`config.mk`:
```
export PLATFORM = ihp-sg13g2
export DESIGN_NAME = noc_vc_link_scheduler
export DESIGN_NICKNAME = d
export VERILOG_FILES = /design/src/rtl/noc_vc_link_scheduler_pkg.sv /design/src/rtl/noc_rr_arbiter.sv /design/src/rtl/noc_vc_link_scheduler.sv
export SDC_FILE = /design/constraint.sdc
export NUM_CORES = 1
export LEC_CHECK = 0
export ABC_AREA = 1
export CAP_MARGIN = 20
export CORE_UTILIZATION = 55
export DETAILED_ROUTE_END_ITERATION = 8
export DONT_BUFFER_PORTS = 1
export PLACE_DENSITY_LB_ADDON = 0.1
export SYNTH_ARGS = -nofsm -noshare
export SYNTH_HDL_FRONTEND = slang
export SYNTH_HIERARCHICAL = 1
export SYNTH_SLANG_ARGS = --single-unit
```
`constraint.sdc`:
```
create_clock -name clk -period 1.8 [get_ports clk]
set_input_delay 0.18 -clock clk [delete_from_list [all_inputs] [get_ports clk]]
set_output_delay 0.18 -clock clk [all_outputs]
set_load 0.01 [all_outputs]
```
`src/rtl/noc_vc_link_scheduler_pkg.sv`:
```
// Shared NoC parameters and types used by the link scheduler and its arbiter.
package Noc_parameters;

  localparam int Noc_VC_Channel = 4;
  localparam int Noc_Data_Width = 32;

  typedef logic [$clog2(Noc_VC_Channel)-1:0] vc_idx_t;

  typedef enum logic {
    UNLOCKED = 1'b0,
    LOCKED   = 1'b1
  } lock_state_t;

endpackage

```
`src/rtl/noc_rr_arbiter.sv`:
```
// Round-robin priority pick: first requester at or above ptr, with wrap-around.
module noc_rr_arbiter
  import Noc_parameters::*;
#(
  parameter int N = Noc_VC_Channel,
  localparam int IDX_W = $clog2(N)
) (
  input  logic [N-1:0]     req,
  input  logic [IDX_W-1:0] ptr,
  output logic [N-1:0]     grant,
  output logic [IDX_W-1:0] grant_idx,
  output logic             grant_valid
);

  always_comb begin
    int idx;
    grant       = '0;
    grant_idx   = '0;
    grant_valid = 1'b0;
    idx         = 0;
    for (int k = 0; k < N; k++) begin
      idx = int'(ptr) + k;
      if (idx >= N) idx = idx - N;
      if (!grant_valid && req[idx]) begin
        grant[idx]  = 1'b1;
        grant_idx   = IDX_W'(idx);
        grant_valid = 1'b1;
      end
    end
  end

endmodule

```
`src/rtl/noc_vc_link_scheduler.sv`:
```
// Multiplexes per-VC flit streams onto one registered single-flit link with
// round-robin arbitration, optional packet locking and per-VC framing checks.
module noc_vc_link_scheduler
  import Noc_parameters::*;
#(
  parameter int Channel     = Noc_VC_Channel,
  parameter int Data_width  = Noc_Data_Width,
  parameter bit Lock_Packet = 1'b0
) (
  input  logic                                clk,
  input  logic                                rst,
  input  logic [Channel-1:0]                  in_valid,
  output logic [Channel-1:0]                  in_ready,
  input  logic [Channel-1:0][Data_width-1:0]  in_flit,
  input  logic [Channel-1:0]                  in_is_header,
  input  logic [Channel-1:0]                  in_is_tail,
  output logic [Channel-1:0]                  out_valid,
  input  logic [Channel-1:0]                  out_ready,
  input  logic [Channel-1:0]                  out_vc_ready,
  output logic [Data_width-1:0]               out_flit,
  output logic                                out_is_header,
  output logic                                out_is_tail,
  output logic                                proto_err
);

  localparam int IDX_W = $clog2(Channel);

  logic                  slot_valid_reg;
  logic [IDX_W-1:0]      slot_vc_reg;
  logic [Data_width-1:0] slot_flit_reg;
  logic                  slot_hdr_reg;
  logic                  slot_tail_reg;
  logic [IDX_W-1:0]      rr_ptr_reg;
  lock_state_t           lock_state_reg;
  logic [IDX_W-1:0]      lock_vc_reg;
  logic                  proto_err_reg;

  logic                  slot_drain;
  logic                  slot_free;
  logic [Channel-1:0]    eligible;
  logic [Channel-1:0]    req;
  logic [Channel-1:0]    grant;
  logic [IDX_W-1:0]      grant_idx;
  logic                  grant_valid;
  logic                  grant_hdr;
  logic                  grant_tail;
  logic                  grant_err;
  logic [Channel-1:0]    pkt_open;
  logic [IDX_W-1:0]      rr_ptr_next;

  assign slot_drain = slot_valid_reg && out_ready[slot_vc_reg];
  assign slot_free  = !slot_valid_reg || slot_drain;

  for (genvar gi = 0; gi < Channel; gi++) begin : g_vc
    logic holds_vc;
    logic lock_ok;
    logic pkt_open_reg;

    assign holds_vc     = slot_valid_reg && (slot_vc_reg == IDX_W'(gi));
    assign lock_ok      = (lock_state_reg == UNLOCKED) || (lock_vc_reg == IDX_W'(gi));
    assign eligible[gi] = in_valid[gi] && out_vc_ready[gi] && !(holds_vc && !slot_drain) && lock_ok;
    assign out_valid[gi] = holds_vc;
    assign pkt_open[gi]  = pkt_open_reg;

    // Tail wins over header so a single-flit packet leaves the VC closed.
    always_ff @(posedge clk) begin
      if (rst) begin
        pkt_open_reg <= 1'b0;
      end else if (grant[gi]) begin
        if (in_is_tail[gi])        pkt_open_reg <= 1'b0;
        else if (in_is_header[gi]) pkt_open_reg <= 1'b1;
      end
    end
  end

  assign req      = (rst || !slot_free) ? '0 : eligible;
  assign in_ready = grant;

  noc_rr_arbiter #(
    .N (Channel)
  ) u_arb (
    .req         (req),
    .ptr         (rr_ptr_reg),
    .grant       (grant),
    .grant_idx   (grant_idx),
    .grant_valid (grant_valid)
  );

  assign grant_hdr   = in_is_header[grant_idx];
  assign grant_tail  = in_is_tail[grant_idx];
  assign grant_err   = grant_valid && (grant_hdr ? pkt_open[grant_idx] : !pkt_open[grant_idx]);
  assign rr_ptr_next = (grant_idx == IDX_W'(Channel - 1)) ? '0 : grant_idx + IDX_W'(1);

  // A new grant overwrites the slot in the same edge it drains, so no bubble.
  always_ff @(posedge clk) begin
    if (rst) begin
      slot_valid_reg <= 1'b0;
      slot_vc_reg    <= '0;
      slot_flit_reg  <= '0;
      slot_hdr_reg   <= 1'b0;
      slot_tail_reg  <= 1'b0;
      rr_ptr_reg     <= '0;
    end else if (grant_valid) begin
      slot_valid_reg <= 1'b1;
      slot_vc_reg    <= grant_idx;
      slot_flit_reg  <= in_flit[grant_idx];
      slot_hdr_reg   <= grant_hdr;
      slot_tail_reg  <= grant_tail;
      rr_ptr_reg     <= rr_ptr_next;
    end else if (slot_drain) begin
      slot_valid_reg <= 1'b0;
    end
  end

  always_ff @(posedge clk) begin
    if (rst) begin
      lock_state_reg <= UNLOCKED;
      lock_vc_reg    <= '0;
    end else if (Lock_Packet && grant_valid) begin
      case (lock_state_reg)
        UNLOCKED: begin
          if (grant_hdr && !grant_tail) begin
            lock_state_reg <= LOCKED;
            lock_vc_reg    <= grant_idx;
          end
        end
        LOCKED: begin
          if (grant_tail) lock_state_reg <= UNLOCKED;
        end
        default: lock_state_reg <= UNLOCKED;
      endcase
    end
  end

  always_ff @(posedge clk) begin
    if (rst)            proto_err_reg <= 1'b0;
    else if (grant_err) proto_err_reg <= 1'b1;
  end

  assign out_flit      = slot_flit_reg;
  assign out_is_header = slot_hdr_reg;
  assign out_is_tail   = slot_tail_reg;
  assign proto_err     = proto_err_reg;

endmodule

```
Yosys cells after proc, flatten, opt, wreduce, memory -nomap -nowiden
Cells that the tools add are included.

Flip-flop bits (word level): 44. Logic and storage cells: 147. Input port bits: 150. Output and inout port bits: 43.

Eq/ne operators: 4. Bitwise logic cells: 3. Add/sub/neg operators: 8. Order comparisons: 14. Reductions and logical operators: 48. Muxes and demuxes: 59.

Operators with widths (count): 2-to-1 mux 32 bit (5); >= comparator 32 x 1 -> 1 bit (second input constant) (4); < comparator 32 x 4 -> 1 bit (second input constant) (4); >= comparator 32 x 4 -> 1 bit (second input constant) (3); subtractor 32 x 4 -> 32 bit (second input constant) (3); binary-select mux 32 bit (select 2 bit) (1); 2-to-1 mux 1 bit (31); logical AND 1 bit (25); 2-to-1 mux 4 bit (5); binary-select mux 1 bit (select 2 bit) (8); OR 4 bit (3); zero test 1 bit (11); 2-to-1 mux 2 bit (5); nonzero test 2 bit (5); demux 1 bit (select 2 bit) (4); AND reduction 2 bit (4); adder 2 x 2 -> 3 bit (second input constant) (2); == test 2 bit (second input constant) (3); < comparator 2 x 3 -> 1 bit (second input constant) (2); subtractor 2 x 3 -> 4 bit (second input constant) (1); adder 2 x 1 -> 3 bit (second input constant) (1); >= comparator 2 x 3 -> 1 bit (second input constant) (1); adder 2 x 1 -> 2 bit (second input constant) (1); == test 2 x 1 -> 1 bit (second input constant) (1); 2 further kinds (3).

Logic depth before layout (Yosys ltp)
Gate-level depths: netlist (run 1).

Depth in word-level cells: 26. Depth in mapped cells: 24. Gate-level depth less buffers: 23.

By module
The synthesis (run 1) kept the hierarchy.

Modules (own cells, without submodules): noc_vc_link_scheduler (area an instance 5676.0 um^2, sequential area each 2155.5 um^2, cells each 390, times used 1); noc_rr_arbiter (area an instance 782.0 um^2, sequential area each 0.0 um^2, cells each 91, times used 1).

Least setup slack after synthesis (run 1)
OpenSTA, ideal clock, no wires.

Kind: register to register. Start: register slot_vc_reg[1]. End: register slot_flit_reg[10], in the netlist out_flit[10]. Required time: 1.674 ns. Slack: -0.054 ns. Setup time: 0.126 ns. Cell stages (with the launch flop): 20. Path buffers: 2. Clock period less this slack: 1.854 ns. Data arrival time: 1.728 ns. Cells stage by stage: dfrbpq_1 > inv_1 > nand3_1 > and2_1 > nand4_1 > nand2_1 > nor2_1 > inv_1 > nand2_1 > nand2_1 > nand2_1 > nor2_1 > nand2_2 > nor2b_1 > a21oi_2 > buf_16 > buf_8 > mux2_1 > a22oi_1 > a21oi_1.

Word-level cells in the longest chain between the ends: 23. Elaborated cells on any way between the ends: 56. Classes of those cells: 3 x eq/ne; 25 x mux; 28 x reduce/logical.

RTL lines: from (decl) (RTL line noc_vc_link_scheduler.sv:29) `logic [IDX_W-1:0] slot_vc_reg;`; from (signal assigned) (RTL line noc_vc_link_scheduler.sv:105) `slot_vc_reg <= grant_idx;`; binary-select mux 1 bit (select 2 bit) (RTL line noc_vc_link_scheduler.sv:51) `assign slot_drain = slot_valid_reg && out_ready[slot_vc_reg];`; 2-to-1 mux 1 bit (implied by the code) (RTL line noc_vc_link_scheduler.sv:51); logical AND 1 bit (RTL line noc_vc_link_scheduler.sv:51); zero test 1 bit (RTL line noc_vc_link_scheduler.sv:61) `assign eligible[gi] = in_valid[gi] && out_vc_ready[gi] && !(holds_vc && !slot_drain) && lock_ok;`; logical AND 1 bit (RTL line noc_vc_link_scheduler.sv:61); zero test 1 bit (RTL line noc_vc_link_scheduler.sv:61); logical AND 1 bit (RTL line noc_vc_link_scheduler.sv:61); 2-to-1 mux 4 bit (*) (RTL line noc_vc_link_scheduler.sv:76) `assign req = (rst || !slot_free) ? '0 : eligible;`; named net req[1] (RTL line noc_vc_link_scheduler.sv:41) `logic [Channel-1:0] req;`; (+8 left out); logical AND 1 bit (RTL line noc_rr_arbiter.sv:24) `if (!grant_valid && req[idx]) begin`; 2-to-1 mux 1 bit (RTL line noc_rr_arbiter.sv:24); zero test 1 bit (RTL line noc_rr_arbiter.sv:24); logical AND 1 bit (RTL line noc_rr_arbiter.sv:24); 2-to-1 mux 2 bit (*) (RTL line noc_rr_arbiter.sv:24); named net grant_idx[0] (RTL line noc_vc_link_scheduler.sv:43) `logic [IDX_W-1:0] grant_idx;`; binary-select mux 32 bit (select 2 bit) (*) (RTL line noc_vc_link_scheduler.sv:106) `slot_flit_reg <= in_flit[grant_idx];`; 2-to-1 mux 32 bit (implied by the code) (*) (RTL line noc_vc_link_scheduler.sv:106); to (signal assigned) (RTL line noc_vc_link_scheduler.sv:106); to (decl) (RTL line noc_vc_link_scheduler.sv:30) `logic [Data_width-1:0] slot_flit_reg;`.

Mark *: on every way through the listed nets, which the timed path passes. The rest lies on a longest branch. The select of a mux whose other input is x is not followed. A chain may end at the register's enable or synchronous reset.

Worst setup path in the final report (run 1)
Start: register slot_vc_reg[1]. End: register slot_flit_reg[9], in the netlist out_flit[9].

Same word-level chain as after synthesis.

==> summary.txt, run 1 <==
Clk buf depth: 2
Commonest cells after routing, fill and taps aside: sg13g2_buf_1 (86), sg13g2_a21oi_1 (56), sg13g2_inv_1 (49)
Number of standard cells after synthesis: 481
Series of cell instances along the critical path: buf_2 > nand3_1 > nand4_1 > nand2_2 > nor2_2 > buf_1 > nand2_2 > nand2_2 > nor2_2 > nor2_2 > nand2_2 > nor2b_2 > a21oi_2 > buf_8 > inv_8 > buf_16 > buf_8 > buf_8 > nand2b_1 > a22oi_1 > a21oi_2
Clock sink count: 44
Setup repair after global routing missed its margin: yes
Diode insertion count for antenna repair: 0
Dominant register cell in the synthesized netlist: sg13g2_dfrbpq_1
Detailed placer's ending HPWL: 13.39 mm
Worst setup skew after layout: 0.004213 ns
H-tree levels: 3
Number of nets in the layout: 807
Wire length of the first global-routing pass: 24.90 mm
Total number of tap cells: 0
Maxcap violations: 0
GRT Util Overall: 10.78%
Cell depth of the worst hold path: 2
Commonest non-fill, non-tap cell in the layout: sg13g2_buf_1
Cell family with the largest share of critical-path delay: simple AND/OR/NAND/NOR gates
Skew-Pair Late Insertion Delay: 0.22 ns
Library cell appearing most often on the critical path: sg13g2_nand2_2
Fraction of layout cells with a size suffix above 1: 26.40%
Pins over their fanout limit: 0
Violated checks: negative setup slack
Placed instance area: 0.007303 mm²
Maximum fanout count along the critical path: 8
Antenna violations before repair: 0
Total gr overflow: 0
Router iterations before antenna repair: 4
Outcome: complete, but fails checks
Count of pins over their slew limit: 0
Class of the most critical setup path: register to register
Rows: 28
Total standard cell area after synthesis: 0.006459 mm²
Final period utilization: 115.0%
Cell taking the most area after synthesis: sg13g2_dfrbpq_1
Count of buffer and inverter cells on the critical path: 7
Crit path launch type: register
Final instance count without filler cells: 659
Vias/cell: 5.895
Vias in the first global route: 3774
CTS tree: built
Routing layer with the top usage in global route: Metal2
Starting density of the core: 56.51%
Synthesis warning total: 4
Most area-consuming cells after synthesis: sg13g2_dfrbpq_1 (33%), sg13g2_a21oi_1 (11%), sg13g2_mux2_1 (9.3%)
Total number of vias: 3885
Required time reported for the critical path endpoint: 1.90 ns
Final worst setup slack: -0.2699 ns
Detailed Route Iter0 Violations: 306
WHS: 0.06159 ns
Number of port buffers: 0
Metal3 Use GR: 15.99%
Clock Root Buffer: sg13g2_buf_4
Flip-flop count of the largest register, all copies and words added: 32
Portion of the post-synthesis area used by sequential elements: 33.38%
Fillers: 496
Achievable frequency: 0.4831 GHz
Count of state elements after synthesis: 44
Placeable core region: 0.01143 mm²
DIE HEIGHT: 143.4 µm
Portion of synthesized cell area occupied by the leading cell type: 33.38%
Slowest CP cell: sg13g2_dfrbpq_2
Largest stage delay, worst path: 0.21 ns
I/O pin total: 193
Maximum number of pins on one net before global-route repair: 9
Hold Crit Class: input port to register
Area of the die: 0.02056 mm²
Critical path data arrival time: 2.17 ns
Clock slew at the register clock pins of the worst setup and hold paths: 0.05 ns
Slew at the pin closest to its max-slew limit: 0.2576 ns
Die Width: 143.4 µm
Instance count after placement with tap cells included: 589
Number of hold violations in the final report: 0
Count of endpoints failing setup in the final report: 43
Unique masters post-synth: 26
Endpoint kind of the worst setup timing path: register
Critical path depth: 21
WL final: 17.78 mm
DR DRC count: 0
Inserted Clock Buffers: 9
Post-Syn Area per Cell: 13.43 µm²
Minimum period implied by the final worst setup slack: 2.070 ns
Average routed wire per standard cell: 26.98 µm
Global Route Metal2 Usage: 28.46%
Worst slew slack as a fraction of its limit: 89.73%
Gp weighted congestion: 0.5868
Metal4 GRT Util: 0.1590%
Area growth from synthesis to final layout: 36.01%
Final cell area excluding filler cells: 0.008785 mm²
Remaining antenna violation count: 0
R2r worst-path depth: 21
-- final timing paths --
check	slack, ns	endpoint	start
setup reg to reg	-0.27	out_flit[9]$_SDFFE_PP0P_	slot_vc_reg[1]$_SDFFE_PP0P_
hold / removal	0.06	g_vc[2].pkt_open_reg$_SDFFE_PP0P_	rst
setup / recovery	-0.27	out_flit[9]$_SDFFE_PP0P_	slot_vc_reg[1]$_SDFFE_PP0P_
hold reg to reg	0.29	g_vc[0].pkt_open_reg$_SDFFE_PP0P_	g_vc[0].pkt_open_reg$_SDFFE_PP0P_
-- cells in the mapped netlist (2+ instances only) --
library cell / count
sg13g2_a21oi_1: 79
sg13g2_nand2_1: 52
sg13g2_inv_1: 50
sg13g2_dfrbpq_1: 44
sg13g2_o21ai_1: 37
sg13g2_a22oi_1: 33
sg13g2_mux2_1: 33
sg13g2_nand2b_1: 33
sg13g2_nor2_1: 25
sg13g2_nand3_1: 18
sg13g2_buf_2: 12
sg13g2_buf_8: 11
sg13g2_nor2b_1: 11
sg13g2_buf_1: 10
sg13g2_nor3_1: 8
sg13g2_nand2_2: 6
sg13g2_a21oi_2: 5
sg13g2_buf_16: 2
sg13g2_buf_4: 2
sg13g2_inv_4: 2
sg13g2_inv_8: 2
sg13g2_xnor2_1: 2
-- layout make-up --
class                      count  area, µm²  share of cell area, %
clock buffer                   9      130.6                  1.487
sequential                    44       2159                  24.58
clock inverter                 4      21.77                 0.2478
timing repair buffer         159       2092                  23.81
inverter                      54      339.3                  3.862
multi-input combinational    345       3723                  42.38
tie                           44      319.3                  3.635
-- worst reg2reg max path: stages, from the launching register on --
cell and delay (ns):
sg13g2_dfrbpq_2 0.21, sg13g2_buf_2 0.09, sg13g2_nand3_1 0.11, sg13g2_nand4_1 0.10, sg13g2_nand2_2 0.11, sg13g2_nor2_2 0.10, sg13g2_buf_1 0.09, sg13g2_nand2_2 0.05
sg13g2_nand2_2 0.05, sg13g2_nor2_2 0.05, sg13g2_nor2_2 0.07, sg13g2_nand2_2 0.07, sg13g2_nor2b_2 0.09, sg13g2_a21oi_2 0.12, sg13g2_buf_8 0.14, sg13g2_inv_8 0.05
sg13g2_buf_16 0.09, sg13g2_buf_8 0.08, sg13g2_buf_8 0.07, sg13g2_nand2b_1 0.04, sg13g2_a22oi_1 0.08, sg13g2_a21oi_2 0.08
-- through the flow --
step,setup TNS [ns],setup WS [ns],utilization (%)
2_1_floorplan,0,0.008392,-
3_3_place_gp,-4.296,-0.1637,63.83
3_5_place_dp,-7.560,-0.2772,63.89
4_1_cts,-4.361,-0.1582,72.38
5_1_grt,-15.04,-0.4077,76.86
6_report,-8.512,-0.2699,76.86
-- routing by layer --
layer / up-vias / wire length, µm
Metal4: 0 / 943
Metal5: - / 0
Metal3: 160 / 7225
Metal2: 1758 / 9614
Metal1: 1967 / -
-- logic make-up after synthesis --
kind of cell,after synthesis,synth area share [%]
and+or+nand+nor,155,19.81
buffers and inverters,91,13.79
xor gates and xnor gates,3,0.6743
muxes,33,9.271
DFF,44,33.38
other,1,0.1124
AOI/OAI and AO/OA,154,22.96
-- repair_timing --
action	4_1_cts	5_1_grt
setup endpoints to repair	42	48
cloned	0	0
setup buffers	45	33
hold endpoints to repair	3	1
hold buffers	1	1
pin swaps	23	58
gates resized for setup	76	82
Power of run 1 is not shown: default switching activity piles up to over one toggle a cycle in this logic, so the estimate is an artifact.
==> run 2, diff against run 1 <==
--- a/config.mk
+++ b/config.mk
@@ -7,6 +7,7 @@
 export LEC_CHECK = 0
 export ABC_AREA = 1
 export CAP_MARGIN = 20
+export CORE_MARGIN = 20
 export CORE_UTILIZATION = 55
 export DETAILED_ROUTE_END_ITERATION = 8
 export DONT_BUFFER_PORTS = 1
==> run 2 against run 1 <==
Compared with the run above: the run still ends with negative setup slack unresolved; sequential share of layout area rose by 0.73 points; cell area down 2.9%; final cell count fell by 3.5%; critical path depth is the same; core utilization rose by 0.56 points; clock skew increased by 0.0040 ns; worst hold slack got worse by 0.0049 ns; highest routed layer unchanged.
==> summary.txt, run 2 (synthesis gave the netlist of run 1 again) <==
Total number of vias: 3734
Total gr overflow: 0
Average routed wire per standard cell: 27.87 µm
Routing layer with the top usage in global route: Metal2
Count of buffer and inverter cells on the critical path: 6
Area growth from synthesis to final layout: 32.11%
Diode insertion count for antenna repair: 0
Final worst setup slack: -0.2131 ns
Critical path depth: 21
Worst setup skew after layout: 0.008189 ns
Detailed Route Iter0 Violations: 225
Terminus of the critical flop-to-flop path: out_flit[24]$_SDFFE_PP0P_
Final cell area excluding filler cells: 0.008533 mm²
Clock sink count: 44
R2r worst-path depth: 21
Fillers: 487
Worst slew slack as a fraction of its limit: 91.54%
Fraction of layout cells with a size suffix above 1: 23.74%
Maximum fanout count along the critical path: 8
Die Width: 148.4 µm
Gp weighted congestion: 0.6233
Placeable core region: 0.01102 mm²
Class of the most critical setup path: register to register
Detailed placer's ending HPWL: 13.93 mm
GRT Util Overall: 10.27%
Maximum number of pins on one net before global-route repair: 9
Total Neg Setup Slack: -5.701 ns
Metal3 Use GR: 16.16%
Endpoint kind of the worst setup timing path: register
Startpoint of the most critical setup path: slot_vc_reg[1]$_SDFFE_PP0P_
Router iterations before antenna repair: 4
Area of the die: 0.02201 mm²
Number of hold violations in the final report: 0
Register area: 0.002159 mm²
Number of port buffers: 0
Slew at the pin closest to its max-slew limit: 0.2122 ns
Series of cell instances along the critical path: inv_4 > buf_8 > nand3_1 > nand4_1 > nand2_2 > nor2_2 > inv_2 > nand2_2 > nand2_1 > nor2b_2 > nor2_1 > nand2_2 > nand2_2 > nor2b_2 > a21oi_2 > buf_8 > buf_2 > buf_16 > mux2_1 > a22oi_1 > a21oi_1
Starting density of the core: 58.60%
Area of combinational cells with multiple inputs: 0.003638 mm²
Minimum period implied by the final worst setup slack: 2.013 ns
Commonest non-fill, non-tap cell in the layout: sg13g2_buf_1
Maxcap violations: 0
Critical path data arrival time: 2.12 ns
Library cell appearing most often on the critical path: sg13g2_nand2_2
Antenna violations before repair: 0
CTS tree: built
Cell family with the largest share of critical-path delay: simple AND/OR/NAND/NOR gates
Number of nets in the layout: 784
Required time reported for the critical path endpoint: 1.91 ns
WL final: 17.73 mm
Placed instance area: 0.007303 mm²
Global Route Metal2 Usage: 26.02%
Worst R2R Setup Slack: -0.21 ns
Remaining antenna violation count: 0
Hold Crit Class: input port to register
Rows: 27
Launch instance of the worst register-to-register path: slot_vc_reg[1]$_SDFFE_PP0P_
Count of endpoints failing setup in the final report: 41
H-tree levels: 3
Pre-CTS WS: -0.2444 ns
Skew-Pair Late Insertion Delay: 0.23 ns
Setup repair after global routing missed its margin: yes
Clock slew at the register clock pins of the worst setup and hold paths: 0.05 ns
Vias in the first global route: 3652
Flip-flop count of the largest register, all copies and words added: 32
Commonest cells after routing, fill and taps aside: sg13g2_buf_1 (69), sg13g2_a21oi_1 (67), sg13g2_inv_1 (49)
Final design utilization: 77.42%
Final period utilization: 111.8%
Crit path launch type: register
Wire length of the first global-routing pass: 25.11 mm
Achievable frequency: 0.4967 GHz
Outcome: complete, but fails checks
I/O pin total: 193
Violated checks: negative setup slack
Vias/cell: 5.871
Pins over their fanout limit: 0
DR DRC count: 0
Clk buf depth: 2
Slowest CP cell: sg13g2_dfrbpq_2
Count of pins over their slew limit: 0
Largest stage delay, worst path: 0.22 ns
Endpoint of the most critical setup path: out_flit[24]$_SDFFE_PP0P_
Inserted Clock Buffers: 9
Clock Root Buffer: sg13g2_buf_4
Metal4 GRT Util: 0.1061%
Total number of tap cells: 0
DIE HEIGHT: 148.4 µm
-- run 2: cell count changes in the layout (fill, tap and decap cells not counted), moves of 2 or more --
cell / delta
sg13g2_buf_4: -3
sg13g2_nor2b_1: +2
sg13g2_nand2_2: -4
sg13g2_nor2b_2: -2
sg13g2_a21oi_2: -11
sg13g2_nand2_1: +4
sg13g2_buf_1: -17
sg13g2_a21oi_1: +11
sg13g2_buf_2: -3
-- run 2: repair_timing --
item / 4_1_cts / 5_1_grt
hold buffers: 1 / 0
endpoints found under the setup margin: 41 / 46
hold endpoints to repair: 4 / 0
pin swaps: 27 / 46
setup buffers: 29 / 26
resized for setup: 53 / 69
-- run 2: worst min path at each step --
stage	from	end	slack (ns)	cells past startpoint
finish	rst	g_vc[0].pkt_open_reg$_SDFFE_PP0P_	0.06	2
global route	rst	g_vc[0].pkt_open_reg$_SDFFE_PP0P_	0.05	2
CTS	rst	g_vc[3].pkt_open_reg$_SDFFE_PP0P_	0.05	2
detailed placement	rst	slot_valid_reg$_SDFFE_PP0P_	0.24	1
global placement	rst	rr_ptr_reg[0]$_SDFFE_PP0P_	0.24	1
floorplan	g_vc[1].pkt_open_reg$_SDFFE_PP0P_	g_vc[1].pkt_open_reg$_SDFFE_PP0P_	0.26	2
-- run 2: routing by layer --
layer | share of wire, % | routed length [µm]
Metal4 | 3.6 | 637
Metal2 | 53 | 9312
Metal3 | 44 | 7777
Metal5 | 0 | 0
-- run 2: cell type report --
type	instances	share of cell area [%]
inverter	54	4.210
sequential	44	25.30
clock buffer	9	1.531
timing repair buffer	136	22.33
tie	44	3.742
clock inverter	4	0.2552
multi-input combinational	345	42.63
-- run 2: metrics by stage --
step | hold WS [ns] | cells
3_5_place_dp | 0.2403 | 582
5_1_grt | 0.04916 | 636
6_report | 0.05673 | 636
4_1_cts | 0.05063 | 616
2_1_floorplan | 0.2616 | 524
3_3_place_gp | 0.2435 | 582
Power of run 2 is left out for the same reason.
==> run 3, diff against run 2 <==
--- a/config.mk
+++ b/config.mk
@@ -9,8 +9,10 @@
 export CAP_MARGIN = 20
 export CORE_MARGIN = 20
 export CORE_UTILIZATION = 55
+export CTS_BUF_LIST = sg13g2_buf_16
 export DETAILED_ROUTE_END_ITERATION = 8
 export DONT_BUFFER_PORTS = 1
+export GPL_TIMING_DRIVEN = 1
 export PLACE_DENSITY_LB_ADDON = 0.1
 export SYNTH_ARGS = -nofsm -noshare
 export SYNTH_HDL_FRONTEND = slang
==> run 3 against run 2 <==
Compared with the run above: the flow still finishes with violations (negative setup slack); cell area rose by 0.34%; via count is 0.54% higher; sequential share of layout area is 0.086 points lower; register-to-register slack better by 0.02 ns; die area unchanged; wire length shrank 0.67%; highest routed layer unchanged; non-clock buffer count shrank 4; core utilization is 0.26 points higher; critical endpoint unchanged.
==> summary.txt, run 3 (synthesis gave the netlist of run 1 again) <==
R2r worst-path depth: 19
Violated checks: negative setup slack
Achievable frequency: 0.5005 GHz
Slowest CP cell: sg13g2_dfrbpq_2
Average routed wire per standard cell: 27.86 µm
Critical path data arrival time: 2.04 ns
Slew at the pin closest to its max-slew limit: 0.2122 ns
Origin of the worst min-delay path: rst
Series of cell instances along the critical path: inv_4 > buf_8 > nand3_1 > nand4_1 > nand2_2 > nor2_2 > inv_2 > nand2_2 > nand3_1 > nand2_2 > nor2_2 > nand2_2 > a21oi_2 > buf_8 > buf_2 > buf_8 > mux2_1 > a22oi_1 > a21oi_1
Area of combinational cells with multiple inputs: 0.003598 mm²
Routed wire length on Metal4: 545 µm
Detailed Route Iter0 Violations: 272
Starting density of the core: 58.60%
Endpoint kind of the worst setup timing path: register
Worst R2R Setup Slack: -0.20 ns
Total number of vias: 3754
Hold Crit Class: input port to register
Commonest cells after routing, fill and taps aside: sg13g2_a21oi_1 (71), sg13g2_buf_1 (64), sg13g2_inv_1 (49)
Fraction of layout cells with a size suffix above 1: 22.94%
Worst Hold Endpoint: slot_vc_reg[0]$_SDFFE_PP0P_
Clock slew at the register clock pins of the worst setup and hold paths: 0.02 ns
Final worst setup slack: -0.1981 ns
CTS tree: built
Worst setup skew after layout: 0.002385 ns
Vias in the first global route: 3670
Maximum number of pins on one net before global-route repair: 10
Maxcap violations: 0
Maximum fanout count along the critical path: 7
Final cell area excluding filler cells: 0.008562 mm²
Wire length of the first global-routing pass: 25.45 mm
Number of nets in the layout: 780
Metal2 Routed Length: 9.413 mm
Number of hold violations in the final report: 0
Total number of tap cells: 0
Uppermost layer routed: Metal4
Placeable core region: 0.01102 mm²
Die Width: 148.4 µm
Hold buffer count at CTS: 0
Class of the most critical setup path: register to register
GRT Util Overall: 10.38%
Diode insertion count for antenna repair: 0
Number of port buffers: 0
DR DRC count: 0
I/O pin total: 193
Clk buf depth: 2
Antenna violations before repair: 0
Total gr overflow: 0
Library cell appearing most often on the critical path: sg13g2_nand2_2
H-tree levels: 3
Fillers: 479
Metal3 wirelength from detailed routing: 7.649 mm
Final design utilization: 77.68%
Launch instance of the worst register-to-register path: slot_vc_reg[1]$_SDFFE_PP0P_
Vias/cell: 5.940
Area of the die: 0.02201 mm²
Register area: 0.002159 mm²
Minimum period implied by the final worst setup slack: 1.998 ns
WL final: 17.61 mm
Clock sink count: 44
Count of pins over their slew limit: 0
Outcome: complete, but fails checks
Setup repair after global routing missed its margin: yes
Pins over their fanout limit: 0
Placed instance area: 0.007303 mm²
Count of endpoints failing setup in the final report: 40
Final period utilization: 111.0%
Skew-Pair Late Insertion Delay: 0.16 ns
Cell depth of the worst hold path: 1
DIE HEIGHT: 148.4 µm
Required time reported for the critical path endpoint: 1.84 ns
Gp weighted congestion: 0.6233
Router iterations before antenna repair: 4
Detailed placer's ending HPWL: 13.93 mm
Flip-flop count of the largest register, all copies and words added: 32
Remaining antenna violation count: 0
Commonest non-fill, non-tap cell in the layout: sg13g2_a21oi_1
Rows: 27
Area growth from synthesis to final layout: 32.56%
Crit path launch type: register
WHS: 0.06985 ns
Clock Root Buffer: sg13g2_buf_16
Terminus of the critical flop-to-flop path: out_flit[24]$_SDFFE_PP0P_
Largest stage delay, worst path: 0.20 ns
Worst slew slack as a fraction of its limit: 91.54%
Inserted Clock Buffers: 9
[run 3: cell count changes in the layout (fill, tap and decap cells not counted), moves of 3 or more]
| cell | before | now |
|---|---|---|
| sg13g2_buf_4 | 10 | 4 |
| sg13g2_buf_1 | 69 | 64 |
| sg13g2_buf_16 | 12 | 17 |
| sg13g2_buf_2 | 29 | 34 |
| sg13g2_a21oi_1 | 67 | 71 |
| sg13g2_a21oi_2 | 17 | 13 |
| sg13g2_nor2_1 | 12 | 15 |
| sg13g2_nor2_2 | 13 | 10 |
[run 3: worst max-delay path by stage]
stage / to / from / slack (ns) / cells past startpoint
global placement: out_flit[17]$_SDFFE_PP0P_ / slot_vc_reg[1]$_SDFFE_PP0P_ / -0.15 / 19
finish: out_flit[24]$_SDFFE_PP0P_ / slot_vc_reg[1]$_SDFFE_PP0P_ / -0.20 / 19
CTS: out_flit[0]$_SDFFE_PP0P_ / slot_vc_reg[1]$_SDFFE_PP0P_ / -0.12 / 20
global route: proto_err$_SDFFE_PP0P_ / slot_vc_reg[1]$_SDFFE_PP0P_ / -0.38 / 23
detailed placement: out_flit[13]$_SDFFE_PP0P_ / slot_vc_reg[1]$_SDFFE_PP0P_ / -0.24 / 19
floorplan: out_flit[10]$_SDFFE_PP0P_ / slot_vc_reg[1]$_SDFFE_PP0P_ / 0.008 / 19
[run 3: timing repair]
item / in CTS / in global routing
pin swaps: 26 / 45
gates resized for setup: 54 / 53
setup buffers: 24 / 17
setup endpoints to repair: 40 / 48
endpoints found under the hold margin: 0 / 0
cloned: 0 / 0
[run 3: layout make-up]
type,count,share of cell area [%]
inverters,54,4.005
tie cells,44,3.730
multi-input cells,345,42.02
clock buffers,9,4.768
repair buffers,132,20.00
clock inverters,4,0.2543
flip-flops and latches,44,25.22
[run 3: metrics by stage]
stage	setup slack (ns)	setup TNS, ns	instances
floorplan	0.008392	0	524
global placement	-0.1478	-3.867	582
detailed placement	-0.2444	-6.433	582
CTS	-0.1215	-2.912	619
global route	-0.3764	-12.45	632
finish	-0.1981	-5.821	632
[run 3: worst max-delay path, delay by kind of cell, from the launching register on]
kind	cells	cell delay [ns]
compound gates	3	0.29
buf+inv	6	0.44
flops	1	0.20
simple gates	9	0.77
mux	1	0.15
[run 3: layer usage]
metal   track usage, %  up-vias
Metal2           26.47     1731
Metal5               0        -
Metal4          0.4033        0
Metal3           16.00      112
Metal1               -     1911
Power of run 3 is left out for the same reason.
